==> config.mk <==
export PLATFORM = ihp-sg13g2
export DESIGN_NAME = accumulator
export DESIGN_NICKNAME = d
export VERILOG_FILES = /design/src/rtl/accumulator.sv
export SDC_FILE = /design/constraint.sdc
export NUM_CORES = 1
export LEC_CHECK = 0
export BUFFER_PORTS_ARGS = -buffer_cell sg13g2_buf_4
export CAP_MARGIN = 5
export CORE_AREA = 18 18 155 225
export DETAILED_ROUTE_END_ITERATION = 16
export DIE_AREA = 0 0 173 243
export PLACE_DENSITY = 0.81
export SLEW_MARGIN = 15
export SYNTH_ARGS = -nofsm -noshare
export SYNTH_HDL_FRONTEND = slang
export SYNTH_SLANG_ARGS = --single-unit
==> constraint.sdc <==
create_clock -name clk -period 8.1 [get_ports clk]
set_clock_uncertainty 0.1 [all_clocks]
set_input_delay 2.025 -clock clk [delete_from_list [all_inputs] [get_ports clk]]
set_output_delay 2.025 -clock clk [all_outputs]
set_load 0.05 [all_outputs]
==> src/rtl/accumulator.sv <==
// Neuron accumulate stage: sums N signed partial products per evaluation and forwards AF config packets.
// Optional feature macro: ACC_BIAS_EN (each evaluation starts from a configurable bias instead of zero).
module accumulator #(
  parameter  int NETWORK_SIZE = 256,
  localparam int SOURCE_WIDTH = $clog2(NETWORK_SIZE),
  // clog2(sqrt(N)*2), written with integer math on clog2(N)
  localparam int SEQ_WIDTH    = (SOURCE_WIDTH + 1) / 2 + 1,
  localparam int PAYLOAD_WIDTH = 32,
  localparam int TYPE_WIDTH    = 3
) (
  input  logic                     clk,
  input  logic                     rst,
  input  logic                     MUL_ACC_valid,
  input  logic [TYPE_WIDTH-1:0]    MUL_ACC_type,
  input  logic [SEQ_WIDTH-1:0]     MUL_ACC_seqNum,
  input  logic [SOURCE_WIDTH-1:0]  MUL_ACC_inputNum,
  input  logic [PAYLOAD_WIDTH-1:0] MUL_ACC_data,
  output logic                     ACC_MUL_halt,
  input  logic                     ACC_AF_halt,
  output logic                     ACC_AF_valid,
  output logic [TYPE_WIDTH-1:0]    ACC_AF_type,
  output logic [SEQ_WIDTH-1:0]     ACC_AF_seqNum,
  output logic [PAYLOAD_WIDTH-1:0] ACC_AF_data,
  output logic                     ACC_err
);

  localparam int CNT_W = SOURCE_WIDTH + 1;

  localparam logic [TYPE_WIDTH-1:0] TYPE_DATA       = 3'b000;
  localparam logic [TYPE_WIDTH-1:0] TYPE_CONF_INB   = 3'b001;
  localparam logic [TYPE_WIDTH-1:0] TYPE_CONF_AFLUT = 3'b100;
  localparam logic [TYPE_WIDTH-1:0] TYPE_CONF_AFLB  = 3'b101;
  localparam logic [TYPE_WIDTH-1:0] TYPE_CONF_AFUB  = 3'b110;

  localparam logic [0:0] IDLE = 1'b0;
  localparam logic [0:0] ACC  = 1'b1;

  logic [0:0]               state;
  logic [CNT_W-1:0]         cnt;
  logic [CNT_W-1:0]         num_inputs;
  logic [PAYLOAD_WIDTH-1:0] sum;
  logic [SEQ_WIDTH-1:0]     cur_seq;
  logic [PAYLOAD_WIDTH-1:0] init_val;

`ifdef ACC_BIAS_EN
  logic [PAYLOAD_WIDTH-1:0] bias;
  assign init_val = bias;
`else
  assign init_val = '0;
`endif

  logic                     accept;
  logic                     seq_err;
  logic [PAYLOAD_WIDTH-1:0] base;
  logic [PAYLOAD_WIDTH:0]   sum_wide;
  logic [PAYLOAD_WIDTH-1:0] sat_sum;
  logic [CNT_W-1:0]         cnt_next;
  logic                     complete;

  assign ACC_MUL_halt = ACC_AF_valid & ACC_AF_halt;
  assign accept       = MUL_ACC_valid & ~ACC_MUL_halt;
  assign seq_err      = (state == ACC) && (MUL_ACC_seqNum != cur_seq);

  // A new evaluation (from IDLE or after a sequence error) starts from init; otherwise continue the running sum.
  always_comb begin
    base     = ((state == ACC) && !seq_err) ? sum : init_val;
    sum_wide = {base[PAYLOAD_WIDTH-1], base} + {MUL_ACC_data[PAYLOAD_WIDTH-1], MUL_ACC_data};
    sat_sum  = sum_wide[PAYLOAD_WIDTH-1:0];
    if (sum_wide[PAYLOAD_WIDTH] != sum_wide[PAYLOAD_WIDTH-1])
      sat_sum = sum_wide[PAYLOAD_WIDTH] ? 32'h8000_0000 : 32'h7FFF_FFFF;
    cnt_next = ((state == ACC) && !seq_err) ? cnt + CNT_W'(1) : CNT_W'(1);
    complete = (num_inputs != '0) && (cnt_next == num_inputs);
  end

  always_ff @(posedge clk or negedge rst) begin
    if (!rst) begin
      state         <= IDLE;
      cnt           <= '0;
      num_inputs    <= '0;
      sum           <= '0;
      cur_seq       <= '0;
`ifdef ACC_BIAS_EN
      bias          <= '0;
`endif
      ACC_AF_valid  <= 1'b0;
      ACC_AF_type   <= '0;
      ACC_AF_seqNum <= '0;
      ACC_AF_data   <= '0;
      ACC_err       <= 1'b0;
    end else begin
      ACC_err <= 1'b0;
      if (ACC_AF_valid && !ACC_AF_halt)
        ACC_AF_valid <= 1'b0;
      if (accept) begin
        case (MUL_ACC_type)
          TYPE_DATA: begin
            if (seq_err)
              ACC_err <= 1'b1;
            if (complete) begin
              ACC_AF_valid  <= 1'b1;
              ACC_AF_type   <= TYPE_DATA;
              ACC_AF_seqNum <= MUL_ACC_seqNum;
              ACC_AF_data   <= sat_sum;
              sum           <= '0;
              cnt           <= '0;
              state         <= IDLE;
            end else begin
              sum     <= sat_sum;
              cnt     <= cnt_next;
              cur_seq <= MUL_ACC_seqNum;
              state   <= ACC;
            end
          end
          TYPE_CONF_INB: begin
            if (MUL_ACC_inputNum == '0)
              num_inputs <= MUL_ACC_data[SOURCE_WIDTH:0];
`ifdef ACC_BIAS_EN
            else if (MUL_ACC_inputNum == SOURCE_WIDTH'(1))
              bias <= MUL_ACC_data;
`endif
            sum   <= '0;
            cnt   <= '0;
            state <= IDLE;
          end
          TYPE_CONF_AFLUT, TYPE_CONF_AFLB, TYPE_CONF_AFUB: begin
            ACC_AF_valid  <= 1'b1;
            ACC_AF_type   <= MUL_ACC_type;
            ACC_AF_seqNum <= MUL_ACC_seqNum;
            ACC_AF_data   <= MUL_ACC_data;
          end
          default: ;
        endcase
      end
    end
  end

endmodule

==> ihp-sg13g2_excerpts/config.mk <==
# Some lines of ihp-sg13g2/config.mk
# A value set with ?= is a default, which the design's own settings replace.
export DONT_USE_CELLS += \
sg13g2_lgcp_1 \
sg13g2_sighold \
sg13g2_slgcp_1 \
sg13g2_dfrbp_2
export MIN_ROUTING_LAYER    ?= Metal2
export MAX_ROUTING_LAYER    ?= Metal5
==> ihp-sg13g2_excerpts/tech.lef <==
# Some lines of ihp-sg13g2/lef/sg13g2_tech.lef
LAYER Metal2
  TYPE ROUTING ;
  DIRECTION VERTICAL ;
  PITCH 0.48 ;
  WIDTH 0.20 ;
END Metal2
LAYER Metal3
  TYPE ROUTING ;
  DIRECTION HORIZONTAL ;
  PITCH 0.42 ;
  WIDTH 0.20 ;
END Metal3
LAYER Metal4
  TYPE ROUTING ;
  DIRECTION VERTICAL ;
  PITCH 0.48 ;
  WIDTH 0.20 ;
END Metal4
LAYER Metal5
  TYPE ROUTING ;
  DIRECTION HORIZONTAL ;
  PITCH 0.42 ;
  WIDTH 0.20 ;
END Metal5
# Some lines of ihp-sg13g2/lef/sg13g2_stdcell.lef
SITE CoreSite
  CLASS CORE ;
  SIZE 0.48 BY 3.78 ;
END CoreSite
==> ihp-sg13g2_excerpts/setRC.tcl <==
# Some lines of ihp-sg13g2/setRC.tcl
# Resistance in kohm and capacitance in pF, per um of wire. Final timing uses extracted values instead.
set_layer_rc -layer Metal2 -resistance 2.53519E-03 -capacitance 1.69121E-04
set_layer_rc -layer Metal3 -resistance 1.54329E-03 -capacitance 1.82832E-04
set_layer_rc -layer Metal4 -resistance 6.31424E-04 -capacitance 1.66454E-04
set_layer_rc -layer Metal5 -resistance 6.84051E-04 -capacitance 8.57431E-05
set_wire_rc -signal -resistance 2.07259E-03 -capacitance 1.73072E-04
set_wire_rc -clock -resistance 2.48603E-03 -capacitance 1.44812E-04
==> ihp-sg13g2_excerpts/cells.lib <==
/* Excerpt of the cell library that the flow read, with its values unchanged. Cells: for some kinds
   of gate, the type with the most total area after synthesis of the first run. It also covers part
   of the worst setup path after synthesis of the first run. Some of that path's arcs have their
   delay table, in full. Everything else is left out. */
/* ihp-sg13g2/lib/sg13g2_stdcell_typ_1p20V_25C.lib */
library (sg13g2_stdcell_typ_1p20V_25C) {
  delay_model : table_lookup;
  capacitive_load_unit (1,pf);
  leakage_power_unit : "1pW";
  time_unit : "1ns";
  voltage_unit : "1V";
  input_threshold_pct_fall : 50;
  input_threshold_pct_rise : 50;
  nom_temperature : 25;
  nom_voltage : 1.2;
  output_threshold_pct_fall : 50;
  output_threshold_pct_rise : 50;
  slew_lower_threshold_pct_fall : 20;
  slew_lower_threshold_pct_rise : 20;
  slew_upper_threshold_pct_fall : 80;
  slew_upper_threshold_pct_rise : 80;
  operating_conditions (sg13g2_stdcell_typ_1p20V_25C) {
    process : 1;
    temperature : 25;
    voltage : 1.2;
  }
  lu_table_template (TIMING_DELAY_7x7ds1) {
    variable_1 : input_net_transition;
    variable_2 : total_output_net_capacitance;
  }
  cell (sg13g2_a21oi_1) {
    area : 9.072;
    cell_leakage_power : 114.477;
    pin (Y) {
      direction : "output";
      function : "!((A1*A2)+B1)";
      max_capacitance : 0.3;
    }
    pin (A1) {
      direction : "input";
      capacitance : 0.00301392;
      rise_capacitance : 0.00298592;
      fall_capacitance : 0.00304192;
    }
    pin (A2) {
      direction : "input";
      capacitance : 0.00304949;
      rise_capacitance : 0.00309582;
      fall_capacitance : 0.00300316;
    }
    pin (B1) {
      direction : "input";
      capacitance : 0.00287829;
      rise_capacitance : 0.0029488;
      fall_capacitance : 0.00280779;
    }
  }
  cell (sg13g2_dfrbpq_1) {
    area : 48.9888;
    cell_leakage_power : 510.516;
    pin (Q) {
      direction : "output";
      function : "IQ";
      max_capacitance : 0.3;
    }
    pin (CLK) {
      direction : "input";
      capacitance : 0.00276968;
      rise_capacitance : 0.00296935;
      fall_capacitance : 0.00253673;
    }
    pin (D) {
      direction : "input";
      capacitance : 0.00141962;
      rise_capacitance : 0.00140953;
      fall_capacitance : 0.00142972;
    }
    pin (RESET_B) {
      direction : "input";
      capacitance : 0.00508666;
      rise_capacitance : 0.00509659;
      fall_capacitance : 0.00507838;
    }
    ff (IQ,IQN) {
      clear : "RESET_B'";
      clocked_on : "CLK";
      next_state : "D";
    }
  }
  cell (sg13g2_inv_1) {
    area : 5.4432;
    pin (Y) {
      direction : "output";
      function : "!(A)";
      max_capacitance : 0.3;
      timing () {
        related_pin : "A";
        timing_sense : negative_unate;
        timing_type : combinational;
        cell_rise (TIMING_DELAY_7x7ds1) {
          index_1 ("0.0186, 0.0966, 0.174, 0.3294, 0.6408, 1.263, 2.5074");
          index_2 ("0.001, 0.0234, 0.039, 0.0648, 0.108, 0.18, 0.3");
          values ( \
            "0.0205647, 0.0848969, 0.128137, 0.199515, 0.318905, 0.518173, 0.849492", \
            "0.0398334, 0.127379, 0.172342, 0.243951, 0.363448, 0.563548, 0.894211", \
            "0.0494593, 0.16103, 0.211237, 0.285953, 0.405855, 0.604919, 0.93662", \
            "0.06145, 0.213087, 0.276414, 0.363301, 0.491278, 0.693125, 1.02497", \
            "0.0755205, 0.288689, 0.374069, 0.487653, 0.64212, 0.86334, 1.20383", \
            "0.0904964, 0.386189, 0.508826, 0.663145, 0.869187, 1.1435, 1.52963", \
            "0.103076, 0.507299, 0.680755, 0.904929, 1.19043, 1.56201, 2.05537" \
          );
        }
      }
    }
    pin (A) {
      direction : "input";
      capacitance : 0.00286745;
      rise_capacitance : 0.0029192;
      fall_capacitance : 0.00281571;
    }
  }
  cell (sg13g2_nand2_1) {
    area : 7.2576;
    cell_leakage_power : 81.2456;
    pin (Y) {
      direction : "output";
      function : "!(A*B)";
      max_capacitance : 0.3;
      timing () {
        related_pin : "A";
        timing_sense : negative_unate;
        timing_type : combinational;
        cell_fall (TIMING_DELAY_7x7ds1) {
          index_1 ("0.0186, 0.0966, 0.174, 0.3294, 0.6408, 1.263, 2.5074");
          index_2 ("0.001, 0.0234, 0.039, 0.0648, 0.108, 0.18, 0.3");
          values ( \
            "0.0301493, 0.124142, 0.187883, 0.29313, 0.469409, 0.762919, 1.25192", \
            "0.0529312, 0.165599, 0.230177, 0.335584, 0.511926, 0.805905, 1.2946", \
            "0.0657727, 0.201198, 0.27019, 0.377409, 0.55381, 0.84744, 1.33675", \
            "0.083334, 0.257155, 0.338092, 0.455491, 0.636576, 0.930417, 1.41947", \
            "0.108238, 0.339725, 0.442995, 0.58445, 0.789091, 1.09727, 1.58804", \
            "0.142924, 0.458353, 0.594399, 0.778627, 1.03151, 1.38982, 1.91688", \
            "0.191579, 0.617376, 0.80621, 1.05328, 1.38733, 1.84044, 2.47157" \
          );
        }
      }
    }
    pin (A) {
      direction : "input";
      capacitance : 0.00288593;
      rise_capacitance : 0.00292764;
      fall_capacitance : 0.00284422;
    }
    pin (B) {
      direction : "input";
      capacitance : 0.00297812;
      rise_capacitance : 0.00309603;
      fall_capacitance : 0.0028602;
    }
  }
  cell (sg13g2_o21ai_1) {
    area : 9.072;
    cell_leakage_power : 126.64;
    pin (Y) {
      direction : "output";
      function : "!((A1+A2)*B1)";
      max_capacitance : 0.3;
    }
    pin (A1) {
      direction : "input";
      capacitance : 0.00337155;
      rise_capacitance : 0.00346418;
      fall_capacitance : 0.00327892;
    }
    pin (A2) {
      direction : "input";
      capacitance : 0.0033406;
      rise_capacitance : 0.00352754;
      fall_capacitance : 0.00315366;
    }
    pin (B1) {
      direction : "input";
      capacitance : 0.00320963;
      rise_capacitance : 0.00329962;
      fall_capacitance : 0.00311964;
    }
  }
  cell (sg13g2_xnor2_1) {
    area : 14.5152;
    cell_leakage_power : 194.767;
    pin (Y) {
      direction : "output";
      function : "!(A^B)";
      max_capacitance : 0.3;
    }
    pin (A) {
      direction : "input";
      capacitance : 0.00562179;
      rise_capacitance : 0.00565498;
      fall_capacitance : 0.0055886;
    }
    pin (B) {
      direction : "input";
      capacitance : 0.00508831;
      rise_capacitance : 0.00510961;
      fall_capacitance : 0.00506701;
    }
  }
}
# Word-level counts from Yosys, hierarchy flattened
# Index checks and enable logic that the tools add are counted.
# W data, S select, Z words.
[totals] word_cells=63 inputBits=52 register_bits=98
[op_classes] bitwise=4 n_addsub=2 n_reduce_logical=16 muxes=23 eq_ne=8
[op_table] cell="$mux W32" n=5
[op_table] cell="$pmux W32 S2" n=2
[op_table] cell="$add A32 B32 Y33" n=1
[op_table] cell="$mux W9" n=2
[op_table] cell="$pmux W9 S2" n=1
[op_table] cell="$pmux W5 S2" n=1
[op_table] cell="$add A9 B1 Y9 const B" n=1
[op_table] cell="$eq A3 B3 Y1 const B" n=3
[op_table] cell="$eq A9 B9 Y1" n=1
[op_table] cell="$reduce_and A3 Y1" n=3
[op_table] cell="$reduce_bool A9 Y1" n=1
[op_table] cell="$logic_not A8 Y1" n=1
[op_table] cell="$mux W1" n=7
[op_table] cell="$pmux W3 S2" n=1
[op_table] cell="$mux W5" n=1
[op_table] cell="$ne A5 B5 Y1" n=1
[op_table] cell="$logic_and A1 B1 Y1" n=4
[op_table] cell="$pmux W1 S2" n=2
[op_table] cell="$reduce_bool A2 Y1" n=2
[op_table] cell="$eq A3 B1 Y1 const B" n=1
[op_table] cell="$logic_not A3 Y1" n=1
[op_table] cell="$mux W3" n=1
[op_table] cell="$reduce_or A3 Y1" n=1
[op_table] cell="$and A1 B1 Y1" n=2
[op_table] cell="5 further kinds" n=7

# Depth between registers and ports, before layout
# Gate-level depths: netlist of the first run.
[depth] word_depth=10 depth_mapped=17 ltp_nobuf=11

# Worst setup path before layout of the first run
# OpenSTA, ideal clock, no wires.
[synth_timing] path_kind="input to output" start="input port ACC_AF_halt" end="output port ACC_MUL_halt" slack_ns=3.680 path_stages=2 path_buffers=0 t_arrival_ns=2.295 path_cell_list="nand2_1 > inv_1"
[synth_via] elab_chain_len=1
[synth_rtl] item="start: declaration" line_no="19" rtl="input logic ACC_AF_halt,"
[synth_rtl] item="$and A1 B1 Y1" line_no="60" rtl="assign ACC_MUL_halt = ACC_AF_valid & ACC_AF_halt;"
[synth_rtl] item="end: declaration" line_no="18" rtl="output logic ACC_MUL_halt,"
# Every way passes these cells.

# Worst setup path after layout of the first run
[layout_timing] start="input port MUL_ACC_seqNum[2]" end="register sum[30]"
[layout_via] elab_chain_len=10 word_cells_on_any_way=14
[layout_rtl] item="start: declaration" line_no="15" rtl="input logic [SEQ_WIDTH-1:0] MUL_ACC_seqNum,"
[layout_rtl] item="$ne A5 B5 Y1 *" line_no="62" rtl="assign seq_err = (state == ACC) && (MUL_ACC_seqNum != cur_seq);"
[layout_rtl] item="$logic_and A1 B1 Y1 *" line_no="62"
[layout_rtl] item="$logic_not A1 Y1 *" line_no="66, 71"
[layout_rtl] item="$logic_and A1 B1 Y1 *" line_no="66, 71"
[layout_rtl] item="$mux W32" line_no="66" rtl="base = ((state == ACC) && !seq_err) ? sum : init_val;"
[layout_rtl] item="$add A32 B32 Y33" line_no="67" rtl="sum_wide = {base[PAYLOAD_WIDTH-1], base} + {MUL_ACC_data[PAYLOAD_WIDTH-1], MUL_ACC_data};"
[layout_rtl] item="$mux W32 / $ne A1 B1 Y1 (equally long branches)" line_no="70, 69"
[layout_rtl] item="$mux W32" line_no="69" rtl="if (sum_wide[PAYLOAD_WIDTH] != sum_wide[PAYLOAD_WIDTH-1])"
[layout_rtl] item="$mux W32 *" line_no="99" rtl="if (complete) begin"
[layout_rtl] item="$pmux W32 S2 *" line_no="95" rtl="case (MUL_ACC_type)"
[layout_rtl] item="end signal: assignment" line_no="108" rtl="sum <= sat_sum;"
[layout_rtl] item="end: declaration" line_no="41" rtl="logic [PAYLOAD_WIDTH-1:0] sum;"
# Every way passes the cells marked *; elsewhere a longest branch is shown, timed or not.
# A chain may end at the register's enable or synchronous reset.

# The excerpt's cells in the synthesized netlist of the first run
[synth_cells_by_type] lib_cell="dfrbpq_1" n=98 area_um2=4800.9
[synth_cells_by_type] lib_cell="o21ai_1" n=133 area_um2=1206.6
[synth_cells_by_type] lib_cell="nand2_1" n=110 area_um2=798.3
[synth_cells_by_type] lib_cell="xnor2_1" n=51 area_um2=740.3
[synth_cells_by_type] lib_cell="a21oi_1" n=79 area_um2=716.7
[synth_cells_by_type] lib_cell="inv_1" n=46 area_um2=250.4
[synth_cells_by_type] lib_cell="types not in the excerpt (32)" n=634 area_um2=6596.7
[synth_cells_by_type] lib_cell="all cells" n=1151 area_um2=15109.9

# Cell delays on the worst setup path before layout of the first run
# OpenSTA, ideal clock, no wires.
[synth_launch] path_kind="input to output" port_arrival_ns=2.0250
[synth_path_arcs] lib_cell="nand2_1" arc="A->Y" edges="rise->fall" in_slew_ns=0.0000 fanout=4 load_pF=0.0114 arc_delay_ns=0.0663 t_out_ns=2.0913
[synth_path_arcs] lib_cell="inv_1" arc="A->Y" edges="fall->rise" in_slew_ns=0.0989 fanout=1 load_pF=0.0500 arc_delay_ns=0.2041 t_out_ns=2.2954
[synth_capture] t_arrival_ns=2.2954 required_time_ns=5.9750 slack_ns=3.6796

==> flow_metrics.tcl, run 1 <==
set metrics [dict create \
    final-setup-viol-count 0 \
    ioPinCount 95 \
    crit_chain "buf_4, xnor2_1, nand4_1, nor2_1, buf_1, buf_1, and2_1, a21oi_1, a221oi_1, a21o_2, and3_1, nor2b_2, buf_1, a21o_1, a21o_1" \
    finalCritPeriodShare_pct 60.9 \
    drcViolationCount 0 \
    syn_to_final_growth_pct 13.3 \
    power_frac_comb_pct 22.1 \
    grt_pass1_vias 8454 \
    core.rowCount 54 \
    dpl.hpwl_mm 29.3 \
    fin_util_pct 61.5 \
    final_common_cell "o21ai_1" \
    p_sw_mw 0.409 \
    most-common-layout-cells "133 x o21ai_1, 110 x nand2_1, 108 x buf_1" \
    p_int_mw 1.18 \
    root_buffer "buf_8" \
    drt-vias-per-instance 7.20 \
    crit_fanout 8 \
    slowest_stage "nand4_1" \
    clkLatencyLatePin_ns 0.30 \
    pwr-share-seq_pct 49.1 \
    grt_max_degree 17 \
    synth_area_um2 15100 \
    cts.repair.resized 0 \
    reg2reg_depth 14 \
    finalWorstSetupSlack_ns 3.17 \
    synth-seq-cells 98 \
    syn-instance-count 1151 \
    place_congestion 0.556 \
    antenna_found_initial 0 \
    cts_hold_buf 0 \
    crit_top_cell "buf_1" \
    slowest_delay_ns 0.38 \
    detail-route-antenna-nets 0 \
    hold_ws_ns 0.212 \
    cp_top_family "simple AND/OR/NAND/NOR gates" \
    path_buf_inv 4 \
    min_period_ns 4.93 \
    seq_area_frac_synth_pct 31.8 \
    grt_overflow 0 \
    start_kind "primary input" \
    taps 0 \
    totalPowerFinal_mw 1.59 \
    tightest_slew_ns 0.638 \
    path_class "in2reg" \
    finalNetCount 1309 \
    cts_setup_buffers 0 \
    timing.rr.end "sum[30]" \
    ff2ff_setup_slack_ns 4.76 \
    fmax_mhz 203 \
    synthesis.nets 1203 \
    regToRegStartpoint "cur_seq[2]" \
    drv_fanout 1 \
    worstHoldPathType "reg2reg" \
    dr.pass1.iters 7 \
    ir_drop_mv 2.09 \
    worstSetupStartpoint "MUL_ACC_seqNum[2]" \
    rsz0062_at_grt "false" \
    coreArea_um2 27800 \
    arrival_ns 5.02 \
    numCtsBuffers 17 \
    critPathRequiredTime_ns 8.19 \
    drtIter0Drc 818 \
    dieArea_um2 42000 \
    clock_path_buffers 2 \
    violations "fanout limit" \
    leakage_nw 771 \
    start_util_pct 54.3 \
    power_density_nw_per_um2 92.6 \
    drive_gt1_share_pct 10.2 \
    slew_violations 0 \
    numClockSinks 98 \
    globalRouteTotalUtil_pct 11.7 \
    worst-path-stages 15 \
    routedWlPerCell_um 29.1 \
    synth_cell_types 38 \
    maxCapViolCount 0 \
    status "finished with violations" \
    hold_viol_final 0 \
    htree_levels 4 \
    tns_ns 0 \
    pwr-share-clk_pct 28.8 \
    cts_tree "built" \
    swShare_pct 25.8 \
    antennaDiodeCount 0 \
    die_h_um 243 \
    dp_cells 1238 \
    clkSlewWorstSetupHoldPaths_ns 0.03 \
    final_area_um2 17100 \
    endpoint_kind "flip-flop" \
    grt_pass1_wl_mm 57.1 \
    ys_warn_count 1 \
    wl_mm 36.9 \
    postSynthAreaPerCell_um2 13.1 \
    dr_total_vias 9143 \
    ys.flop_type "dfrbpq_1" \
    num-fill-cells 1499 \
    port_buffers 94 \
    die_w_um 173 \
    dp_slack_ns 2.98 \
    instances_no_fill 1269 \
    placed_area_um2 16300 \
    endpoint "sum[30]" \
    slew_headroom_pct 74.6 \
]
registers in the layout, indices dropped and copies added, names as in the netlist, 3 cells and up:
| name | cells |
|---|---|
| sum | 32 |
| cur_seq | 5 |
| ACC_AF_data | 32 |
| cnt | 9 |
| ACC_AF_type | 3 |
| num_inputs | 9 |
| ACC_AF_seqNum | 5 |
cell usage after synthesis (all sizes together) (32+ instances only):
library cell  instances  area (um^2)
nor3                 35          325
a21o                 39          497
nand3                45          408
nand2               112          820
buf                 115          971
inv                  50          283
a22oi                59          640
dfrbpq               98         4800
nor2b                32          294
nor2                 67          494
a21oi                87          833
o21ai               133         1210
xnor2                51          740
layout make-up:
cell class              instances  area, um^2  share of cell area, %
multi-input cells             888        9060                   52.9
flip-flops and latches         98        4800                   28.1
repair buffers                202        2150                   12.6
clock buffers                  17         749                   4.38
inverters                      50         283                   1.65
clock inverters                14        76.2                  0.445
power by group through the flow:
stage	clock network (mW)	registers (mW)	logic, mW
2_1_floorplan	0	0.823	0.188
3_3_place_gp	0	0.782	0.341
3_5_place_dp	0	0.785	0.345
4_1_cts	0.460	0.779	0.348
5_1_grt	0.477	0.785	0.378
6_report	0.456	0.779	0.350
how the worst min path moves through the flow:
stage,startpoint,to,slack [ns],depth (start not counted)
6_report,ACC_AF_type[2],ACC_AF_type[2],0.21,1
5_1_grt,ACC_AF_type[2],ACC_AF_type[2],0.22,1
3_3_place_gp,ACC_AF_type[0],ACC_AF_type[0],0.19,2
3_5_place_dp,sum[7],sum[7],0.20,2
4_1_cts,sum[7],sum[7],0.21,2
2_1_floorplan,sum[7],sum[7],0.17,2
logic make-up (layout without fill, tap and decap cells):
logic type	after synthesis	count (layout)	synth area share, %
compound gates	348	348	23.9
buf+inv	165	283	8.30
simple gates	447	447	26.6
flops	98	98	31.8
mux	19	19	2.28
xor+xnor	74	74	7.11
per-layer routing:
metal / GRT usage [%] / vias up / wire length (um)
Metal3: 15.6 / 546 / 14400
Metal1: - / 4351 / -
Metal5: 0 / - / 25
Metal4: 1.00 / 6 / 3640
Metal2: 32.7 / 4240 / 18800
(Power assumes the default switching activity.)
==> run 2, diff against run 1 <==
PLACE_DENSITY = 0.84   (was 0.81)
clock period = 4.4 ns   (was 8.1 ns; I/O delays follow)
==> flow_metrics.tcl, run 2 (synthesized netlist as in run 1, its figures left out) <==
set metrics [dict create \
    fmax_mhz 273 \
    finalWorstSetupSlack_ns 0.737 \
    drive_gt1_share_pct 10.4 \
    rsz0062_at_grt "false" \
    detail-route-antenna-nets 0 \
    drv_fanout 1 \
    swShare_pct 25.9 \
    finalCritPeriodShare_pct 83.2 \
    ioPinCount 95 \
    globalRouteTotalUtil_pct 11.8 \
    clock_path_buffers 2 \
    start_kind "primary input" \
    htree_levels 4 \
    taps 0 \
    wl_mm 37.3 \
    slew_headroom_pct 80.3 \
    wl_metal4_mm 4.70 \
    cp_top_family "simple AND/OR/NAND/NOR gates" \
    numCtsBuffers 17 \
    coreArea_um2 27800 \
    slew_violations 0 \
    dp_cells 1244 \
    finalNetCount 1315 \
    grt_overflow 0 \
    totalPowerFinal_mw 2.92 \
    port_buffers 94 \
    root_buffer "buf_8" \
    drcViolationCount 0 \
    fin_util_pct 61.7 \
    path_class "in2reg" \
    multi_input_area_um2 9060 \
    maxCapViolCount 0 \
    dr_total_vias 9152 \
    crit_chain "buf_4, xnor2_1, and4_1, nand2_2, buf_1, nor3_1, nand4_1, a21o_1, buf_1, nand4_1, and3_1, buf_1, buf_1, a21oi_1, o21ai_1" \
    power_frac_comb_pct 22.0 \
    leakage_nw 763 \
    drtIter0Drc 891 \
    p_sw_mw 0.758 \
    critPathRequiredTime_ns 4.46 \
    grt_max_degree 17 \
    cts_hold_buf 0 \
    dpl.hpwl_mm 29.5 \
    cts.repair.resized 0 \
    p_int_mw 2.17 \
    antennaDiodeCount 0 \
    grt_pass1_vias 8303 \
    grt_pass1_wl_mm 57.1 \
    cts_tree "built" \
    crit_fanout 8 \
    instances_no_fill 1275 \
    dr.pass1.iters 5 \
    final-setup-viol-count 0 \
    crit_top_cell "buf_1" \
    slowest_delay_ns 0.29 \
    dieArea_um2 42000 \
    place_congestion 0.577 \
    path_buf_inv 5 \
    pwr-share-seq_pct 49.2 \
    dp_slack_ns 0.492 \
    die_w_um 173 \
    status "finished with violations" \
    worstHoldPathType "reg2reg" \
    drt-vias-per-instance 7.18 \
    cts_setup_buffers 0 \
    power_density_nw_per_um2 170 \
    slowest_stage "and4_1" \
    min_period_ns 3.66 \
    clkLatencyLatePin_ns 0.30 \
    regToRegStartpoint "cur_seq[2]" \
    start_util_pct 54.3 \
    antenna_found_initial 0 \
    tightest_slew_ns 0.495 \
    drt-metal2-wl_mm 18.5 \
    hold_start "ACC_AF_type[0]" \
    largestRegisters "ACC_AF_data (32), sum (32)" \
    syn_to_final_growth_pct 13.6 \
    ir_drop_mv 4.01 \
    die_h_um 243 \
    arrival_ns 3.72 \
    hold_viol_final 0 \
    violations "fanout limit" \
    worstSetupStartpoint "MUL_ACC_seqNum[0]" \
    numClockSinks 98 \
    endpoint_kind "flip-flop" \
    final_common_cell "o21ai_1" \
    regArea_um2 4800 \
    pwr-share-clk_pct 28.8 \
    tns_ns 0 \
    num-fill-cells 1517 \
    most-common-layout-cells "133 x o21ai_1, 112 x buf_1, 110 x nand2_1" \
    metal3WireLength_mm 14.0 \
    core.rowCount 54 \
    clkSlewWorstSetupHoldPaths_ns 0.03 \
    routedWlPerCell_um 29.3 \
]
## run 2: cell types whose count changed in the layout (fill, tap and decap cells not counted)
cell   delta
buf_1     +4
buf_2     +2
## run 2: cell type report
type | count | share of cell area [%]
clock buffers | 17 | 4.37
inverters | 50 | 1.65
repair buffers | 208 | 12.8
multi-input cells | 888 | 52.8
flip-flops and latches | 98 | 28.0
clock inverters | 14 | 0.444
## run 2: worst paths after layout
| check | depth (start not counted) | slack, ns | end |
|---|---|---|---|
| min reg2reg | 2 | 0.20 | ACC_AF_type[0] |
| min in group asynchronous | 2 | 1.11 | ACC_AF_data[29] |
| min | 2 | 0.20 | ACC_AF_type[0] |
| max reg2reg | 14 | 1.41 | sum[2] |
| max in group asynchronous | 5 | 2.33 | sum[14] |
| max | 15 | 0.74 | sum[2] |
## run 2: through the flow
step                      hold slack (ns)  area (um^2)
final                               0.201        17200
after global routing                0.226        17200
after CTS                           0.208        17200
after detailed placement            0.188        16300
after global placement              0.185        16300
after floorplan                     0.173        15100
## run 2: per-layer routing
layer   global-route usage, %  share of wire (%)
Metal4                   1.76                 13
Metal2                   32.9                 50
Metal5                      0               0.13
Metal3                   15.2                 38
## run 2: power groups by stage
stage          combinational, mW  sequential [mW]  clock, mW
5_1_grt                    0.693             1.45      0.882
2_1_floorplan              0.346             1.51          0
3_3_place_gp               0.623             1.44          0
6_report                   0.644             1.44      0.842
4_1_cts                    0.640             1.44      0.849
3_5_place_dp               0.638             1.45          0
## run 2: worst min-delay path, stage by stage, from the launching register on
cell	delay, ns
dfrbpq_1	0.18
nand2_1	0.04
o21ai_1	0.05
==> run 3, diff against run 2 <==
PLACE_DENSITY = 0.81   (was 0.84)
clock period = 3.4 ns   (was 4.4 ns; I/O delays follow)
==> flow_metrics.tcl, run 3 (synthesized netlist as in run 1, its figures left out) <==
set metrics [dict create \
    status "finished with violations" \
    violations "fanout limit" \
    numClockSinks 98 \
    swShare_pct 26.0 \
    dr.pass1.iters 4 \
    ff2ff_setup_slack_ns 0.49 \
    drt-vias-per-instance 7.10 \
    drt-metal2-wl_mm 19.1 \
    grt_max_degree 17 \
    grt_pass1_vias 8580 \
    metal3WireLength_mm 14.5 \
    most-common-layout-cells "134 x buf_1, 133 x o21ai_1, 110 x nand2_1" \
    drive_gt1_share_pct 11.3 \
    drtIter0Drc 944 \
    taps 0 \
    arrival_ns 3.32 \
    tightest_slew_ns 0.541 \
    cts_tree "built" \
    largestRegisters "ACC_AF_data (32), sum (32)" \
    hold_viol_final 0 \
    slew_violations 0 \
    root_buffer "buf_8" \
    clock_path_buffers 2 \
    multi_input_area_um2 9060 \
    wl_metal4_mm 4.38 \
    fin_util_pct 63.0 \
    dpl.hpwl_mm 30.0 \
    cts_setup_buffers 0 \
    final_area_um2 17500 \
    p_sw_mw 0.987 \
    grt_pass1_wl_mm 58.1 \
    slowest_stage "or4_1" \
    drcViolationCount 0 \
    clkLatencyLatePin_ns 0.31 \
    drv_fanout 1 \
    port_buffers 94 \
    pwr-share-clk_pct 28.7 \
    htree_levels 4 \
    min_period_ns 3.26 \
    core.rowCount 54 \
    routedWlPerCell_um 28.9 \
    antennaDiodeCount 0 \
    final_common_cell "buf_1" \
    ioPinCount 95 \
    finalNetCount 1353 \
    globalRouteTotalUtil_pct 12.0 \
    numCtsBuffers 17 \
    crit_chain "buf_4, xnor2_1, and4_2, nand2_2, buf_2, nor4_1, a221oi_1, or4_1, o21ai_1, a21oi_1, or2_1, buf_8, buf_8, buf_1, buf_1, o21ai_1" \
    path_class "in2reg" \
    slowest_delay_ns 0.32 \
    placed_area_um2 16700 \
    p_int_mw 2.81 \
    wl_mm 38.0 \
    leakage_nw 752 \
    endpoint_kind "flip-flop" \
    critPathRequiredTime_ns 3.47 \
    antenna_found_initial 0 \
    fmax_mhz 307 \
    clkSlewWorstSetupHoldPaths_ns 0.03 \
    coreArea_um2 27800 \
    start_util_pct 54.3 \
    start_kind "primary input" \
    power_frac_comb_pct 22.4 \
    syn_to_final_growth_pct 16.0 \
    regArea_um2 4800 \
    maxCapViolCount 0 \
    place_congestion 0.544 \
    dieArea_um2 42000 \
    dr_total_vias 9318 \
    pwr-share-seq_pct 48.9 \
    slew_headroom_pct 78.4 \
    worstHoldPathType "reg2reg" \
    ir_drop_mv 4.88 \
    die_w_um 173 \
    finalCritPeriodShare_pct 95.8 \
    crit_fanout 8 \
    grt_overflow 0 \
    detail-route-antenna-nets 0 \
    power_density_nw_per_um2 217 \
    num-fill-cells 1465 \
    rsz0062_at_grt "false" \
    final-setup-viol-count 0 \
    die_h_um 243 \
]
==> run 3: changes by cell type in the layout (fill, tap and decap cells not counted), sizes merged <==
cell,delta
buf,+38
==> run 3: worst paths after layout <==
check | startpoint | to | depth (start not counted)
setup / recovery | MUL_ACC_seqNum[3] | ACC_AF_type[0] | 16
hold / removal | sum[9] | sum[9] | 2
setup reg to reg | cnt[1] | ACC_AF_type[0] | 15
hold reg to reg | sum[9] | sum[9] | 2
max in group asynchronous | rst | sum[18] | 4
min in group asynchronous | rst | ACC_AF_type[0] | 1
==> run 3: per-layer routing <==
layer / GRT usage, % / share of wire, % / up-vias
Metal5: 0 / 0.10 / -
Metal3: 15.5 / 38 / 623
Metal4: 1.58 / 12 / 6
Metal2: 33.5 / 50 / 4254
Metal1: - / - / 4435
==> run 3: power groups by stage <==
stage | sequential [mW] | combinational, mW | clock (mW)
6_report | 1.86 | 0.851 | 1.09
5_1_grt | 1.87 | 0.915 | 1.15
4_1_cts | 1.86 | 0.845 | 1.10
3_5_place_dp | 1.87 | 0.839 | 0
3_3_place_gp | 1.87 | 0.824 | 0
2_1_floorplan | 1.96 | 0.448 | 0
==> run 3: through the flow <==
stage / power (mW) / hold slack [ns] / setup TNS (ns) / worst slack [ns] / instances
2_1_floorplan: 2.41 / 0.173 / 0 / 0.524 / 1151
3_3_place_gp: 2.69 / 0.172 / 0 / 0.129 / 1281
3_5_place_dp: 2.71 / 0.179 / -0.149 / -0.0399 / 1282
4_1_cts: 3.80 / 0.188 / 0 / 0.189 / 1313
5_1_grt: 3.93 / 0.211 / 0 / 0.0422 / 1313
6_report: 3.80 / 0.191 / 0 / 0.143 / 1313
==> run 3: critical path, delay by kind of cell <==
family                    cells  cell delay, ns
AOI/OAI and AO/OA             4            0.42
xor gates and xnor gates      1            0.10
buffers and inverters         6            0.71
and+or+nand+nor               5            1.22
==> run 3: area by class of cell <==
cell class,count,share of cell area [%]
clock inverter,14,0.435
clock buffer,17,4.28
multi-input combinational,888,51.7
inverter,50,1.62
timing repair buffer,246,14.6
sequential,98,27.4
==> run 3: what timing repair did <==
action / CTS / global route
resized for setup: 0 / 1
setup endpoints to repair: 0 / 2
hold buffers: 0 / 0
